`src/rtl/aqfp_pkg.sv`:
```
// logicAQFP sample encoding shared by the readout deserializer.
// Two-bit quaternary values; bit 1 flags a non-binary state.
package aqfp_pkg;
  typedef logic [1:0] aqfp_t;

  localparam aqfp_t Q0 = 2'b00;
  localparam aqfp_t Q1 = 2'b01;
  localparam aqfp_t QX = 2'b10;
  localparam aqfp_t QZ = 2'b11;

  function automatic logic is_bad(aqfp_t s);
    return s[1];
  endfunction
endpackage

```
`src/rtl/aqfp_rdo_fifo.sv`:
```
// Power-of-two word FIFO for assembled readout words.
// Push into a full FIFO is accepted only if a pop frees the slot.
module aqfp_rdo_fifo #(
  parameter int WIDTH = 9,
  parameter int DEPTH = 4
) (
  input  logic                   clkin,
  input  logic                   rst_n,
  input  logic                   clr,
  input  logic                   push,
  input  logic [WIDTH-1:0]       wdata,
  input  logic                   pop,
  output logic [WIDTH-1:0]       rdata,
  output logic                   full,
  output logic                   empty,
  output logic [$clog2(DEPTH):0] level
);
  localparam int AW = $clog2(DEPTH);

  logic [WIDTH-1:0] mem [DEPTH];
  logic [AW-1:0]    wr_ptr;
  logic [AW-1:0]    rd_ptr;
  logic             do_push;
  logic             do_pop;

  assign full    = level == (AW+1)'(DEPTH);
  assign empty   = level == '0;
  assign do_pop  = pop & ~empty;
  assign do_push = push & (~full | do_pop);
  assign rdata   = mem[rd_ptr];

  always_ff @(posedge clkin or negedge rst_n) begin
    if (!rst_n) begin
      wr_ptr <= '0;
      rd_ptr <= '0;
      level  <= '0;
      for (int i = 0; i < DEPTH; i++) mem[i] <= '0;
    end else if (clr) begin
      wr_ptr <= '0;
      rd_ptr <= '0;
      level  <= '0;
    end else begin
      if (do_push) begin
        mem[wr_ptr] <= wdata;
        wr_ptr      <= wr_ptr + 1'b1;
      end
      if (do_pop) rd_ptr <= rd_ptr + 1'b1;
      level <= level + (AW+1)'(do_push)
                     - (AW+1)'(do_pop);
    end
  end
endmodule

```
`src/rtl/aqfp_readout_deser.sv`:
```
// AQFP readout deserializer: packs sampled bits into words
// tagged with an error flag and queues them for a consumer.
module aqfp_readout_deser
  import aqfp_pkg::*;
#(
  parameter int WORD_W = 8,
  parameter int DEPTH  = 4
) (
  input  logic                   clkin,
  input  logic                   rst_n,
  input  logic                   smp_en,
  input  logic [1:0]             din,
  input  logic                   clr,
  output logic                   out_valid,
  input  logic                   out_ready,
  output logic [WORD_W-1:0]      out_data,
  output logic                   out_err,
  output logic                   overflow,
  output logic [$clog2(DEPTH):0] level
);
  localparam int CW = $clog2(WORD_W);
  localparam logic [CW-1:0] LAST = CW'(WORD_W - 1);

  logic [CW-1:0]     bit_cnt;
  logic [WORD_W-1:0] asm_q;
  logic [WORD_W-1:0] asm_nx;
  logic              err_q;
  logic              err_nx;
  logic              last;
  logic              push;
  logic              pop;
  logic              full;
  logic              empty;
  logic [WORD_W:0]   head;
  logic [WORD_W:0]   hold_q;

  always_comb begin
    asm_nx          = asm_q;
    asm_nx[bit_cnt] = (din == Q1);
    err_nx          = err_q | is_bad(din);
  end

  assign last      = bit_cnt == LAST;
  assign push      = smp_en & last & ~clr;
  assign out_valid = ~empty;
  assign pop       = out_valid & out_ready & ~clr;

  aqfp_rdo_fifo #(
    .WIDTH (WORD_W + 1),
    .DEPTH (DEPTH)
  ) u_fifo (
    .clkin (clkin),
    .rst_n (rst_n),
    .clr   (clr),
    .push  (push),
    .wdata ({err_nx, asm_nx}),
    .pop   (pop),
    .rdata (head),
    .full  (full),
    .empty (empty),
    .level (level)
  );

  always_ff @(posedge clkin or negedge rst_n) begin
    if (!rst_n) begin
      bit_cnt  <= '0;
      asm_q    <= '0;
      err_q    <= 1'b0;
      overflow <= 1'b0;
    end else if (clr) begin
      bit_cnt  <= '0;
      asm_q    <= '0;
      err_q    <= 1'b0;
      overflow <= 1'b0;
    end else if (smp_en) begin
      if (last) begin
        bit_cnt <= '0;
        asm_q   <= '0;
        err_q   <= 1'b0;
        if (full && !pop) overflow <= 1'b1;
      end else begin
        bit_cnt <= bit_cnt + 1'b1;
        asm_q   <= asm_nx;
        err_q   <= err_nx;
      end
    end
  end

  // Keeps the last shown head so outputs hold while empty.
  always_ff @(posedge clkin or negedge rst_n) begin
    if (!rst_n)     hold_q <= '0;
    else if (!empty) hold_q <= head;
  end

  assign {out_err, out_data} = empty ? hold_q : head;
endmodule

```
`config.mk`:
```
export PLATFORM = asap7
export DESIGN_NAME = aqfp_readout_deser
export DESIGN_NICKNAME = d
export VERILOG_FILES = /design/src/rtl/aqfp_pkg.sv /design/src/rtl/aqfp_rdo_fifo.sv /design/src/rtl/aqfp_readout_deser.sv
export SDC_FILE = /design/constraint.sdc
export NUM_CORES = 1
export LEC_CHECK = 0
export ABC_AREA = 1
export BUFFER_PORTS_ARGS = -buffer_cell BUFx3_ASAP7_75t_R
export CAP_MARGIN = 20
export CORE_ASPECT_RATIO = 1.5
export CORE_MARGIN = 1
export CORE_UTILIZATION = 60
export CORNER = BC
export CTS_BUF_LIST = BUFx4_ASAP7_75t_R BUFx8_ASAP7_75t_R
export DETAILED_ROUTE_END_ITERATION = 8
export PLACE_DENSITY = 0.8
export SLEW_MARGIN = 20
export SYNTH_ARGS = -nofsm -noshare
export SYNTH_HDL_FRONTEND = slang
export SYNTH_SLANG_ARGS = --single-unit
```
`constraint.sdc`:
```
# times in ps, capacitances in fF
create_clock -name clkin -period 570 [get_ports clkin]
set_input_delay 0 -clock clkin [delete_from_list [all_inputs] [get_ports clkin]]
set_output_delay 0 -clock clkin [all_outputs]
set_load 5 [all_outputs]
```
; Yosys cells after proc, flatten, opt, wreduce, memory -nomap -nowiden
; Cells that the tools add are included.
[classes]
addsub = 5
n_eq_ne = 3
bitwise_logic = 13
magnitude_cmp = 5
reduce_logical = 12
n_mux = 28
[ops]
columns = cell, count
row1 = bitwise mux 36 bit, 1
row2 = two-way mux 9 bit, 4
row3 = two-way mux 8 bit, 3
row4 = binary-select mux 9 bit (select 2 bit), 1
row5 = demux 9 bit (select 2 bit), 1
row6 = two-way mux 3 bit, 4
row7 = nonzero test 2 bit, 5
row8 = bitwise mux 8 bit, 1
row9 = two-way mux 1 bit, 8
row10 = two-way mux 2 bit, 4
row11 = AND 1 bit, 6
row12 = "equality test 3 bit, second input constant", 2
row13 = "greater-or-equal comparator 3 bit, second input constant", 2
row14 = inverter 2 -> 3 bit, 2
row15 = "adder 2 x 1 -> 2 bit, second input constant", 2
row16 = "< comparator 3 x 4 -> 1 bit, second input constant", 1
row17 = adder 3 x 1 -> 3 bit, 1
row18 = "adder 3 x 1 -> 3 bit, second input constant", 1
row19 = demux 1 bit (select 3 bit), 1
row20 = "greater-or-equal comparator 3 x 1 -> 1 bit, second input constant", 1
row21 = logical AND 1 bit, 3
row22 = logical NOT 3 bit, 1
row23 = "< comparator 3 x 1 -> 1 bit, second input constant", 1
row24 = inverter 1 bit, 3
row25 = 6 further kinds, 7
[word_totals]
output_inout_bits = 14
elab_cells = 78
register_bits = 65

; Logic depth before layout (Yosys ltp)
; Gate-level depths: netlist (run 1).
[logic_depth]
depth_word = 10
depth_mapped = 8

; Modules after synthesis
; A second synthesis (run 1) with hierarchy kept.
[hier_totals]
hier_cells = 410
hier_area_um2 = 55.958
[modules_own_cells]
columns = mod, cells_each, area_per_inst_um2, n_inst
row1 = aqfp_rdo_fifo, 269, 36.669, 1
row2 = aqfp_readout_deser, 141, 19.289, 1

; Worst setup path before layout (run 1)
; Ideal clock, no wire load.
[synth_timing]
path_kind = reg-to-reg
start = register u_fifo.level[1]
end = register u_fifo.level[1]
path_slack_ps = 341.4
arrival_ps = 213.4
path_stages_with_launch = 7
required_time_ps = 554.8
cell_sequence = DFFASRHQNx1 NAND2x1 OAI21x1 NOR2x2 AND2x4 FAx1 NOR2x1
[synth_via]
elab_chain_len = 10
elab_cells_between_ends = 12
[synth_rtl]
columns = element, line
row1 = start: declaration, aqfp_rdo_fifo.sv:16  ; output logic [$clog2(DEPTH):0] level
row2 = start signal: assignment, aqfp_rdo_fifo.sv:48  ; level <= level + (AW+1)'(do_push)
row3 = logical NOT 3 bit, aqfp_rdo_fifo.sv:27  ; assign empty = level == '0;
row4 = inverter 1 bit, "aqfp_rdo_fifo.sv:28, aqfp_readout_deser.sv:45"
row5 = AND 1 bit (2 in series), aqfp_readout_deser.sv:46  ; assign pop = out_valid & out_ready & ~clr;
row6 = AND 1 bit, aqfp_rdo_fifo.sv:28  ; assign do_pop = pop & ~empty;
row7 = bitwise OR 1 bit, aqfp_rdo_fifo.sv:29  ; assign do_push = push & (~full | do_pop);
row8 = AND 1 bit, aqfp_rdo_fifo.sv:29
row9 = adder 3 x 1 -> 3 bit, aqfp_rdo_fifo.sv:48
row10 = subtractor 3 x 1 -> 3 bit *, aqfp_rdo_fifo.sv:49  ; - (AW+1)'(do_pop);
row11 = two-way mux 3 bit *, aqfp_rdo_fifo.sv:38  ; end else if (clr) begin
; Mark *: on every way between the ends. The rest lies on a longest branch, timed or not.
; A chain may end at the register's enable or synchronous reset.

; Worst setup path after layout (run 1)
[layout_timing]
start = register u_fifo.level[1]
end = output out_data[0]
[layout_via]
elab_chain_len = 2
[layout_rtl]
columns = element, line
row1 = logical NOT 3 bit, aqfp_rdo_fifo.sv:27
row2 = two-way mux 9 bit, aqfp_readout_deser.sv:95  ; assign {out_err, out_data} = empty ? hold_q : head;
row3 = end: declaration, aqfp_readout_deser.sv:16  ; output logic [WORD_W-1:0] out_data,
; Every way passes these cells.

==> flow_metrics.py, run 1 <==
metrics = {
    "status": {
        "status": "complete, no violations",
    },
    "place": {
        "post-place-ws_ps": 287,
        "dpl_cell_area_um2": 62.0,
        "io_buffers": 20,
        "place.gp.congestion": 0.551,
        "dpl.hpwl_um": 733,
    },
    "global_routing": {
        "grt_pass1_vias": 3570,
        "overflow": 0,
        "grt_pass1_wl_um": 1690,
        "grt_max_degree": 59,
        "grt_util_all_layers": 0.0989,
    },
    "worst_setup_path": {
        "critPathLaunchType": "register",
        "crit_family": "buffers and inverters",
        "slowest_delay_ps": 62,
        "end_kind": "primary output",
        "required_ps": 570,
        "timing.critical_path.buf_inv": 2,
        "crit_type": "register to primary output",
        "cp_cell_sequence": "NAND2x1 > NOR2x1 > INVx1 > OA21x2 > AOI22x1 > BUFx3",
        "worstPathArrival_ps": 293,
        "cp_max_fo": 12,
        "cp_slowest_cell": "DFFASRHQNx1",
    },
    "clocking": {
        "htree_levels": 3,
        "cts_tree": "built",
        "clkTransAtPathRegs_ps": 15,
        "clock_latency_ps": 46,
        "cts_resized": 0,
        "cts_made_buffers": 9,
        "hold_buffers": 17,
        "clk_path_buf_depth": 2,
        "post-cts-setup-buffers": 0,
        "root_buffer": "BUFx4",
        "cts_num_sinks": 65,
    },
    "sta": {
        "rsz0062_at_grt": "false",
        "setup_viol": 0,
        "fin_crit_ps": 293,
        "setup_ws_ps": 277,
        "tightest_slew_ps": 221,
        "period_share": 0.514,
        "fin_worst_skew_ps": 2.92,
        "slew_violations": 0,
        "final-hold-violation-count": 0,
        "hold_ws_ps": 3.45,
        "timing.fmax_ghz": 3.41,
        "fin_tns_setup_ps": 0,
        "max_slew_margin": 0.309,
    },
    "die": {
        "chipWidth_um": 9.90,
        "core_region_area_um2": 90.9,
        "ios": 21,
        "start_util": 0.618,
        "die_h_um": 13.8,
        "num_rows": 43,
        "die_area_um2": 137,
    },
    "route": {
        "drt_first_iter_violations": 36,
        "via_count": 3599,
        "vias_per_cell": 6.05,
        "firstDrtPassIters": 4,
        "wirelength_um": 1050,
        "antenna_left": 0,
        "drc": 0,
        "wl_per_cell_um": 1.76,
    },
    "run": {
        "maxCapViolCount": 0,
    },
    "yosys": {
        "synth_most_common_cell": "NAND2x1",
        "synth-seq-cells": 65,
        "yosysUniqueCellTypes": 29,
        "yosysTopAreaCellShare": 0.439,
        "synth_top_area_cell": "DFFASRHQNx1",
        "synthTopCellsByArea": "DFFASRHQNx1 44%, NAND2x1 14%, OAI21x1 10%, AO21x1 6.2%, INVx1 4.7%",
        "async_reset_ff_frac": 1.00,
        "ys.flop_type": "DFFASRHQNx1",
        "avgSynthCellArea_um2": 0.138,
        "syn_inst": 408,
        "yosysSeqAreaShare": 0.439,
        "synthTopCellsByCount": "93 x NAND2x1, 65 x DFFASRHQNx1, 60 x INVx1",
        "netlist_area_um2": 56.2,
        "yosysWarnings": 1,
    },
    "cells_and_area": {
        "nets": 514,
        "antennaDiodeCount": 0,
        "nFillCells": 469,
        "area_growth_pct": 15.0,
        "final_cell_area_um2": 64.6,
        "drive_gt1_frac": 0.175,
    },
    "min_path": {
        "worstHoldPathType": "primary input to register",
    },
    "pwr": {
        "power.leakage_nw": 30.1,
        "cellPowerDensity_nw_per_um2": 8300,
        "ir_worst_vdd_mv": 2.62,
    },
}
[routing by layer]
layer	routed length, µm	share of wire	GRT usage
M7	0	0	0
M6	0	0	0
M5	15	0.014	0.0219
M4	96	0.092	0.0307
M3	626	0.60	0.236
M2	308	0.29	0.188
[flip-flops by register name, indices dropped and copies added (netlist names)]
register	cells
u_fifo.mem	36
hold_q	9
asm_q	8
bit_cnt	3
u_fifo.level	3
u_fifo.rd_ptr	2
u_fifo.wr_ptr	2
err_q	1
overflow	1
[cell type report]
cell class                 instances  area [µm²]  share of cell area
inverter                          63        2.84              0.0440
sequential                        65        24.6               0.381
clock inverter                     1      0.0583            0.000903
tie                               65        2.84              0.0440
clock buffer                      13        1.33              0.0205
multi-input combinational        264        27.3               0.423
timing repair buffer              38        3.08              0.0476
tap                               86        2.51              0.0388
[path summary, 6_finish.rpt]
path	startpoint	to	slack, ps	cells after the start
max	u_fifo.level[1]	out_data[0]	277	6
min in group asynchronous	rst_n	u_fifo.mem[30]	10	6
min reg2reg	hold_q[8]	hold_q[8]	39	1
min	out_ready	u_fifo.rd_ptr[0]	3	5
max in group asynchronous	rst_n	u_fifo.mem[15]	472	6
max reg2reg	u_fifo.level[1]	u_fifo.level[1]	279	7
[metrics by stage]
step | total power [mW] | std cells | util
2_1_floorplan | 0.352 | 472 | -
3_3_place_gp | 0.423 | 564 | 0.682
3_5_place_dp | 0.426 | 564 | 0.682
4_1_cts | 0.538 | 595 | 0.711
5_1_grt | 0.553 | 595 | 0.711
6_report | 0.536 | 595 | 0.711
[power by group]
group	internal [mW]	switching (mW)	total [mW]	leakage [nW]
sequential	0.136	0.0135	0.149	6.67
combinational	0.109	0.166	0.275	22.4
clock	0.0546	0.0568	0.111	1.02
total	0.299	0.237	0.536	30.1
[worst register-to-register path, stage by stage, from the launching register on]
cell and delay, ps:
DFFASRHQNx1 62, NAND2x1 25, NOR2x1 44, INVx1 55
AND2x2 26, NAND2x1 11, FAx1 45, NOR2x1 11
[layout by cell type, fill, tap and decap left out, drive strengths merged]
cell and instances:
AND3 4, OA21 11, XOR2 1, NAND2 97
AO21 40, FA 1, BUF 51, NOR2 28
XNOR2 1, TIEHI 65, NAND3 3, OR4 1
DFFASRHQN 65, AND2 9, NOR3 4, INV 64
AOI21 6, AO32 1, AOI22 9, OAI21 48
[logic make-up after synthesis]
kind of cell,Yosys count,synth area share
and+or+nand+nor,146,0.257
AOI/OAI and AO/OA,115,0.220
buffers and inverters,78,0.0745
DFF,65,0.439
xor gates and xnor gates,2,0.00571
adders and majority gates,1,0.00363
other,1,0.000779
Power figures use the tool's default switching activity.
==> run 2: changes to the inputs <==
clock period = 280 ps   (was 570 ps; I/O delays follow)
==> run 2 against run 1 <==
Wire length fell by 1.2%. Global-route usage rose by 0.061 points. Critical path depth is 1 higher. Critical endpoint is now out_data[5].
==> flow_metrics.py, run 2 (synthesized netlist as in run 1, its figures left out) <==
metrics = {
    "clocking": {
        "cts_tree": "built",
        "root_buffer": "BUFx4",
        "hold_buffers": 12,
        "cts_num_sinks": 65,
        "htree_levels": 3,
        "clkTransAtPathRegs_ps": 16,
        "cts_made_buffers": 9,
        "clk_path_buf_depth": 2,
        "cts_resized": 0,
        "clock_latency_ps": 47,
        "post-cts-setup-buffers": 0,
    },
    "min_path": {
        "whs_path_depth": 4,
        "min_from": "clr",
        "worstHoldPathType": "primary input to register",
        "whs_endpoint": "u_fifo.level[1]",
    },
    "pwr": {
        "p_clk_frac": 0.210,
        "power.leakage_nw": 31.3,
        "p_sw_frac": 0.451,
        "pwr-share-comb": 0.518,
        "cellPowerDensity_nw_per_um2": 17000,
        "ir_worst_vdd_mv": 7.72,
        "internal-power_uw": 606,
        "power.switching_uw": 499,
        "seqPwrFrac": 0.272,
    },
    "sta": {
        "hold_ws_ps": 1.13,
        "max_slew_margin": 0.335,
        "tightest_slew_ps": 213,
        "fin_worst_skew_ps": 3.15,
        "setup_viol": 0,
        "period_share": 0.837,
        "fin_tns_setup_ps": 0,
        "rsz0062_at_grt": "false",
        "slew_violations": 0,
        "fin_crit_ps": 234,
        "final-hold-violation-count": 0,
        "timing.fmax_ghz": 4.27,
    },
    "worst_setup_path": {
        "cp_common_cell": "BUFx3",
        "rrSetupSlack_ps": 49,
        "crit_type": "register to primary output",
        "r2r-end": "u_fifo.level[1]",
        "r2r_start": "bit_cnt[0]",
        "cp_slowest_cell": "DFFASRHQNx1",
        "critPathLaunchType": "register",
        "cp_cell_sequence": "NAND2x1 > NOR2x1 > INVx1 > BUFx3 > OA21x2 > AOI22x1 > BUFx3",
        "cp_max_fo": 11,
        "cp-startpoint": "u_fifo.level[1]",
        "required_ps": 280,
        "end_kind": "primary output",
        "slowest_delay_ps": 61,
        "worstPathArrival_ps": 234,
        "r2r_cells": 6,
    },
    "cells_and_area": {
        "top_register": "u_fifo.mem",
        "final_util": 0.717,
        "antennaDiodeCount": 0,
        "final_cells": 600,
        "nets": 517,
        "area_growth_pct": 16.0,
        "largest_reg_flops": 36,
        "reg_top3": "u_fifo.mem (36), hold_q (9), asm_q (8)",
        "final_common_cell": "NAND2x1",
        "final_cell_area_um2": 65.1,
        "drive_gt1_frac": 0.183,
        "final_cell_mix": "93 x NAND2x1, 65 x DFFASRHQNx1, 65 x TIEHIx1, 60 x INVx1, 48 x OAI21x1",
    },
    "place": {
        "dpl.hpwl_um": 712,
        "place.gp.congestion": 0.526,
        "numPlacedInstances": 572,
        "dpl_cell_area_um2": 62.8,
        "io_buffers": 20,
    },
    "global_routing": {
        "overflow": 0,
        "grt_util_all_layers": 0.0995,
        "grt_pass1_wl_um": 1720,
        "grt_max_degree": 66,
        "grt_pass1_vias": 3510,
    },
    "route": {
        "antenna_left": 0,
        "via_count": 3705,
        "firstDrtPassIters": 2,
        "drc": 0,
        "drt_first_iter_violations": 80,
        "wirelength_um": 1030,
        "wl_per_cell_um": 1.72,
        "vias_per_cell": 6.18,
    },
    "die": {
        "chipWidth_um": 9.90,
        "die_area_um2": 137,
        "die_h_um": 13.8,
        "start_util": 0.618,
        "ios": 21,
        "num_rows": 43,
        "core_region_area_um2": 90.9,
    },
    "run": {
        "maxCapViolCount": 0,
    },
    "status": {
        "status": "complete, no violations",
    },
}
[run 2: cell count changes in the layout (fill, tap and decap cells not counted), sizes merged]
cell	delta
INV	+5
[run 2: per-layer routing]
layer  routed length (µm)  GRT usage  share of wire  up-vias
M3                    583      0.224           0.56      193
M4                     91     0.0201          0.088       16
M2                    338      0.208           0.33     2079
M6                      0          0              0        0
M7                      0          0              0        -
M1                      -          -              -     1417
M5                     20     0.0309          0.019        0
[run 2: layout make-up]
class	count	area, µm²
clock buffers	10	1.09
clock inverters	6	0.394
fillers	498	25.8
inverters	63	2.84
multi-input cells	264	27.3
flip-flops and latches	65	24.6
well taps	86	2.51
tie cells	65	2.84
repair buffers	41	3.53
[run 2: how the worst max path moves through the flow]
stage | depth (start not counted) | slack [ps] | endpoint
after global placement | 6 | 56 | u_fifo.level[1]
after detailed placement | 6 | 52 | u_fifo.level[1]
final | 7 | 46 | out_data[5]
after floorplan | 6 | 51 | u_fifo.level[1]
after global routing | 7 | 37 | out_data[5]
after CTS | 7 | 48 | out_data[6]
[run 2: power groups by stage]
stage | logic, mW | registers, mW | clock network, mW
6_report | 0.573 | 0.301 | 0.232
3_5_place_dp | 0.571 | 0.308 | 0
4_1_cts | 0.575 | 0.302 | 0.233
5_1_grt | 0.595 | 0.303 | 0.243
3_3_place_gp | 0.568 | 0.308 | 0
2_1_floorplan | 0.411 | 0.306 | 0
[run 2: worst max-delay path: cells and delay by family (launching register included)]
family / cells / cell delay (ps)
AO/OA/AOI/OAI: 2 / 30
AND/OR/NAND/NOR: 2 / 39
buffers and inverters: 3 / 53
flip-flops: 1 / 61
[run 2: metrics by stage]
step	setup slack [ps]	power (mW)
after floorplan	51.4	0.717
after global placement	56.0	0.876
after detailed placement	51.8	0.878
after CTS	48.1	1.11
after global routing	36.8	1.14
final	45.6	1.11
==> run 3: changes to the inputs <==
CORE_UTILIZATION = 57   (was 60)
clock period = 215 ps   (was 280 ps; I/O delays follow)
==> run 3 against run 2 <==
Clock power is 52% higher. First-iteration DRC count fell by 21%. Sequential power up 29%. Wire length fell by 1.3%. Clock skew decreased by 0.50 ps. Total power is 36% higher. Core utilization fell by 2.4 points. Critical endpoint is now out_data[0]. Largest cell class unchanged.
==> flow_metrics.py, run 3 (synthesized netlist as in run 1, its figures left out) <==
metrics = {
    "worst_setup_path": {
        "cp_slowest_cell": "DFFASRHQNx1",
        "cp_cell_sequence": "NAND2x1 > NOR2x1 > INVx1 > BUFx6f > OA21x2 > AOI22x1 > BUFx3",
        "slowest_delay_ps": 48,
        "required_ps": 215,
        "r2r_cells": 6,
        "end_kind": "primary output",
        "critPathLaunchType": "register",
        "cp_max_fo": 11,
        "crit_type": "register to primary output",
        "worstPathArrival_ps": 206,
        "r2r_start": "bit_cnt[0]",
        "rrSetupSlack_ps": 18,
        "r2r-end": "u_fifo.level[1]",
    },
    "sta": {
        "timing.fmax_ghz": 4.87,
        "rsz0062_at_grt": "false",
        "fin_worst_skew_ps": 2.65,
        "slew_violations": 0,
        "fin_tns_setup_ps": 0,
        "period_share": 0.956,
        "tightest_slew_ps": 230,
        "final-hold-violation-count": 0,
        "setup_viol": 0,
        "max_slew_margin": 0.281,
        "fin_crit_ps": 206,
    },
    "min_path": {
        "worstHoldPathType": "primary input to register",
        "min_from": "smp_en",
        "whs_endpoint": "bit_cnt[0]",
        "whs_path_depth": 5,
    },
    "route": {
        "dr_wl_m3_um": 579,
        "vias_per_cell": 5.95,
        "wirelength_um": 1020,
        "firstDrtPassIters": 3,
        "wl_m4_um": 85,
        "via_count": 3625,
        "drc": 0,
        "wl_per_cell_um": 1.67,
        "antenna_left": 0,
        "m2_length_um": 338,
        "drt_first_iter_violations": 63,
    },
    "cells_and_area": {
        "top_register": "u_fifo.mem",
        "largest_reg_flops": 36,
        "drive_gt1_frac": 0.194,
        "final_common_cell": "NAND2x1",
        "final_util": 0.692,
        "final_cells": 609,
        "reg_top3": "u_fifo.mem (36), hold_q (9), asm_q (8)",
        "nets": 524,
        "final_cell_mix": "93 x NAND2x1, 65 x DFFASRHQNx1, 65 x TIEHIx1, 60 x INVx1, 48 x OAI21x1",
        "nFillCells": 531,
        "area_growth_pct": 17.8,
        "antennaDiodeCount": 0,
    },
    "die": {
        "die_area_um2": 143,
        "chipWidth_um": 10.1,
        "num_rows": 44,
        "core_region_area_um2": 95.6,
        "ios": 21,
        "die_h_um": 14.2,
        "start_util": 0.588,
    },
    "pwr": {
        "p_clk_frac": 0.235,
        "p_sw_frac": 0.421,
        "cellPowerDensity_nw_per_um2": 22700,
        "power.switching_uw": 634,
        "power.leakage_nw": 32.7,
        "internal-power_uw": 871,
        "ir_worst_vdd_mv": 6.69,
        "pwr-share-comb": 0.508,
        "seqPwrFrac": 0.257,
    },
    "run": {
        "maxCapViolCount": 0,
    },
    "clocking": {
        "clock_latency_ps": 46,
        "cts_tree": "built",
        "cts_made_buffers": 9,
        "clkTransAtPathRegs_ps": 15,
        "htree_levels": 3,
        "cts_num_sinks": 65,
        "clk_path_buf_depth": 2,
        "root_buffer": "BUFx4",
    },
    "place": {
        "dpl.hpwl_um": 747,
        "io_buffers": 20,
        "place.gp.congestion": 0.529,
        "numPlacedInstances": 579,
    },
    "status": {
        "status": "complete, no violations",
    },
    "global_routing": {
        "grt_max_degree": 66,
        "overflow": 0,
        "grt_pass1_vias": 3542,
        "grt_util_all_layers": 0.0953,
        "grt_pass1_wl_um": 1690,
    },
}
run 3: cell count changes in the layout (fill, tap and decap cells not counted), sizes merged:
cell / delta
INV: -4
BUF: +11
run 3: routing by layer:
layer / up-vias / GRT usage / share of wire
M6: 0 / 0 / 0
M7: - / 0 / 0
M1: 1431 / - / -
M5: 0 / 0.0253 / 0.016
M3: 161 / 0.216 / 0.57
M4: 17 / 0.0249 / 0.083
M2: 2016 / 0.194 / 0.33
run 3: worst max path at each step:
stage | slack, ps | end | cells after the start | start
6_report | 9 | out_data[0] | 7 | u_fifo.level[0]
3_5_place_dp | 20 | u_fifo.level[1] | 6 | bit_cnt[0]
2_1_floorplan | -10 | u_fifo.level[1] | 6 | u_fifo.level[1]
3_3_place_gp | 22 | u_fifo.level[1] | 6 | bit_cnt[0]
4_1_cts | 0.2 | out_data[0] | 7 | u_fifo.level[0]
5_1_grt | 0.3 | out_data[0] | 7 | u_fifo.level[0]
run 3: through the flow:
stage / hold slack [ps] / total power, mW / setup WS [ps] / instance area (µm²)
after floorplan: -16.9 / 0.934 / -10.3 / 59.0
after global placement: 16.8 / 1.14 / 22.2 / 63.2
after detailed placement: 16.8 / 1.14 / 20.1 / 63.2
after CTS: 0.744 / 1.50 / 0.216 / 65.9
after global routing: 0.608 / 1.56 / 0.306 / 66.2
final: 2.18 / 1.50 / 9.48 / 66.2
run 3: what timing repair did:
action,4_1_cts,5_1_grt
endpoints found under the setup margin,9,9
pin swaps,0,1
hold buffers,11,0
setup buffers,1,2
endpoints found under the hold margin,82,0
resized for setup,0,2
run 3: area by class of cell:
cell class	instances	area, µm²	area share
Multi-Input combinational cell	264	27.3	0.412
Sequential cell	65	24.6	0.372
Timing Repair Buffer	48	4.16	0.0628
Inverter	63	2.84	0.0430
Tie cell	65	2.84	0.0430
Tap cell	88	2.57	0.0388
Clock buffer	14	1.72	0.0260
Clock inverter	2	0.117	0.00176
run 3: power groups by stage:
stage / registers (mW) / clock network [mW] / logic (mW)
after floorplan: 0.399 / 0 / 0.535
after global placement: 0.400 / 0 / 0.737
after detailed placement: 0.401 / 0 / 0.742
after CTS: 0.388 / 0.356 / 0.759
after global routing: 0.389 / 0.370 / 0.799
final: 0.387 / 0.353 / 0.764
run 3: worst max-delay path, delay by kind of cell, from the launching register on:
kind            cells  cell delay, ps
flops               1              48
simple gates        2              29
compound gates      2              28
buf+inv             3              49
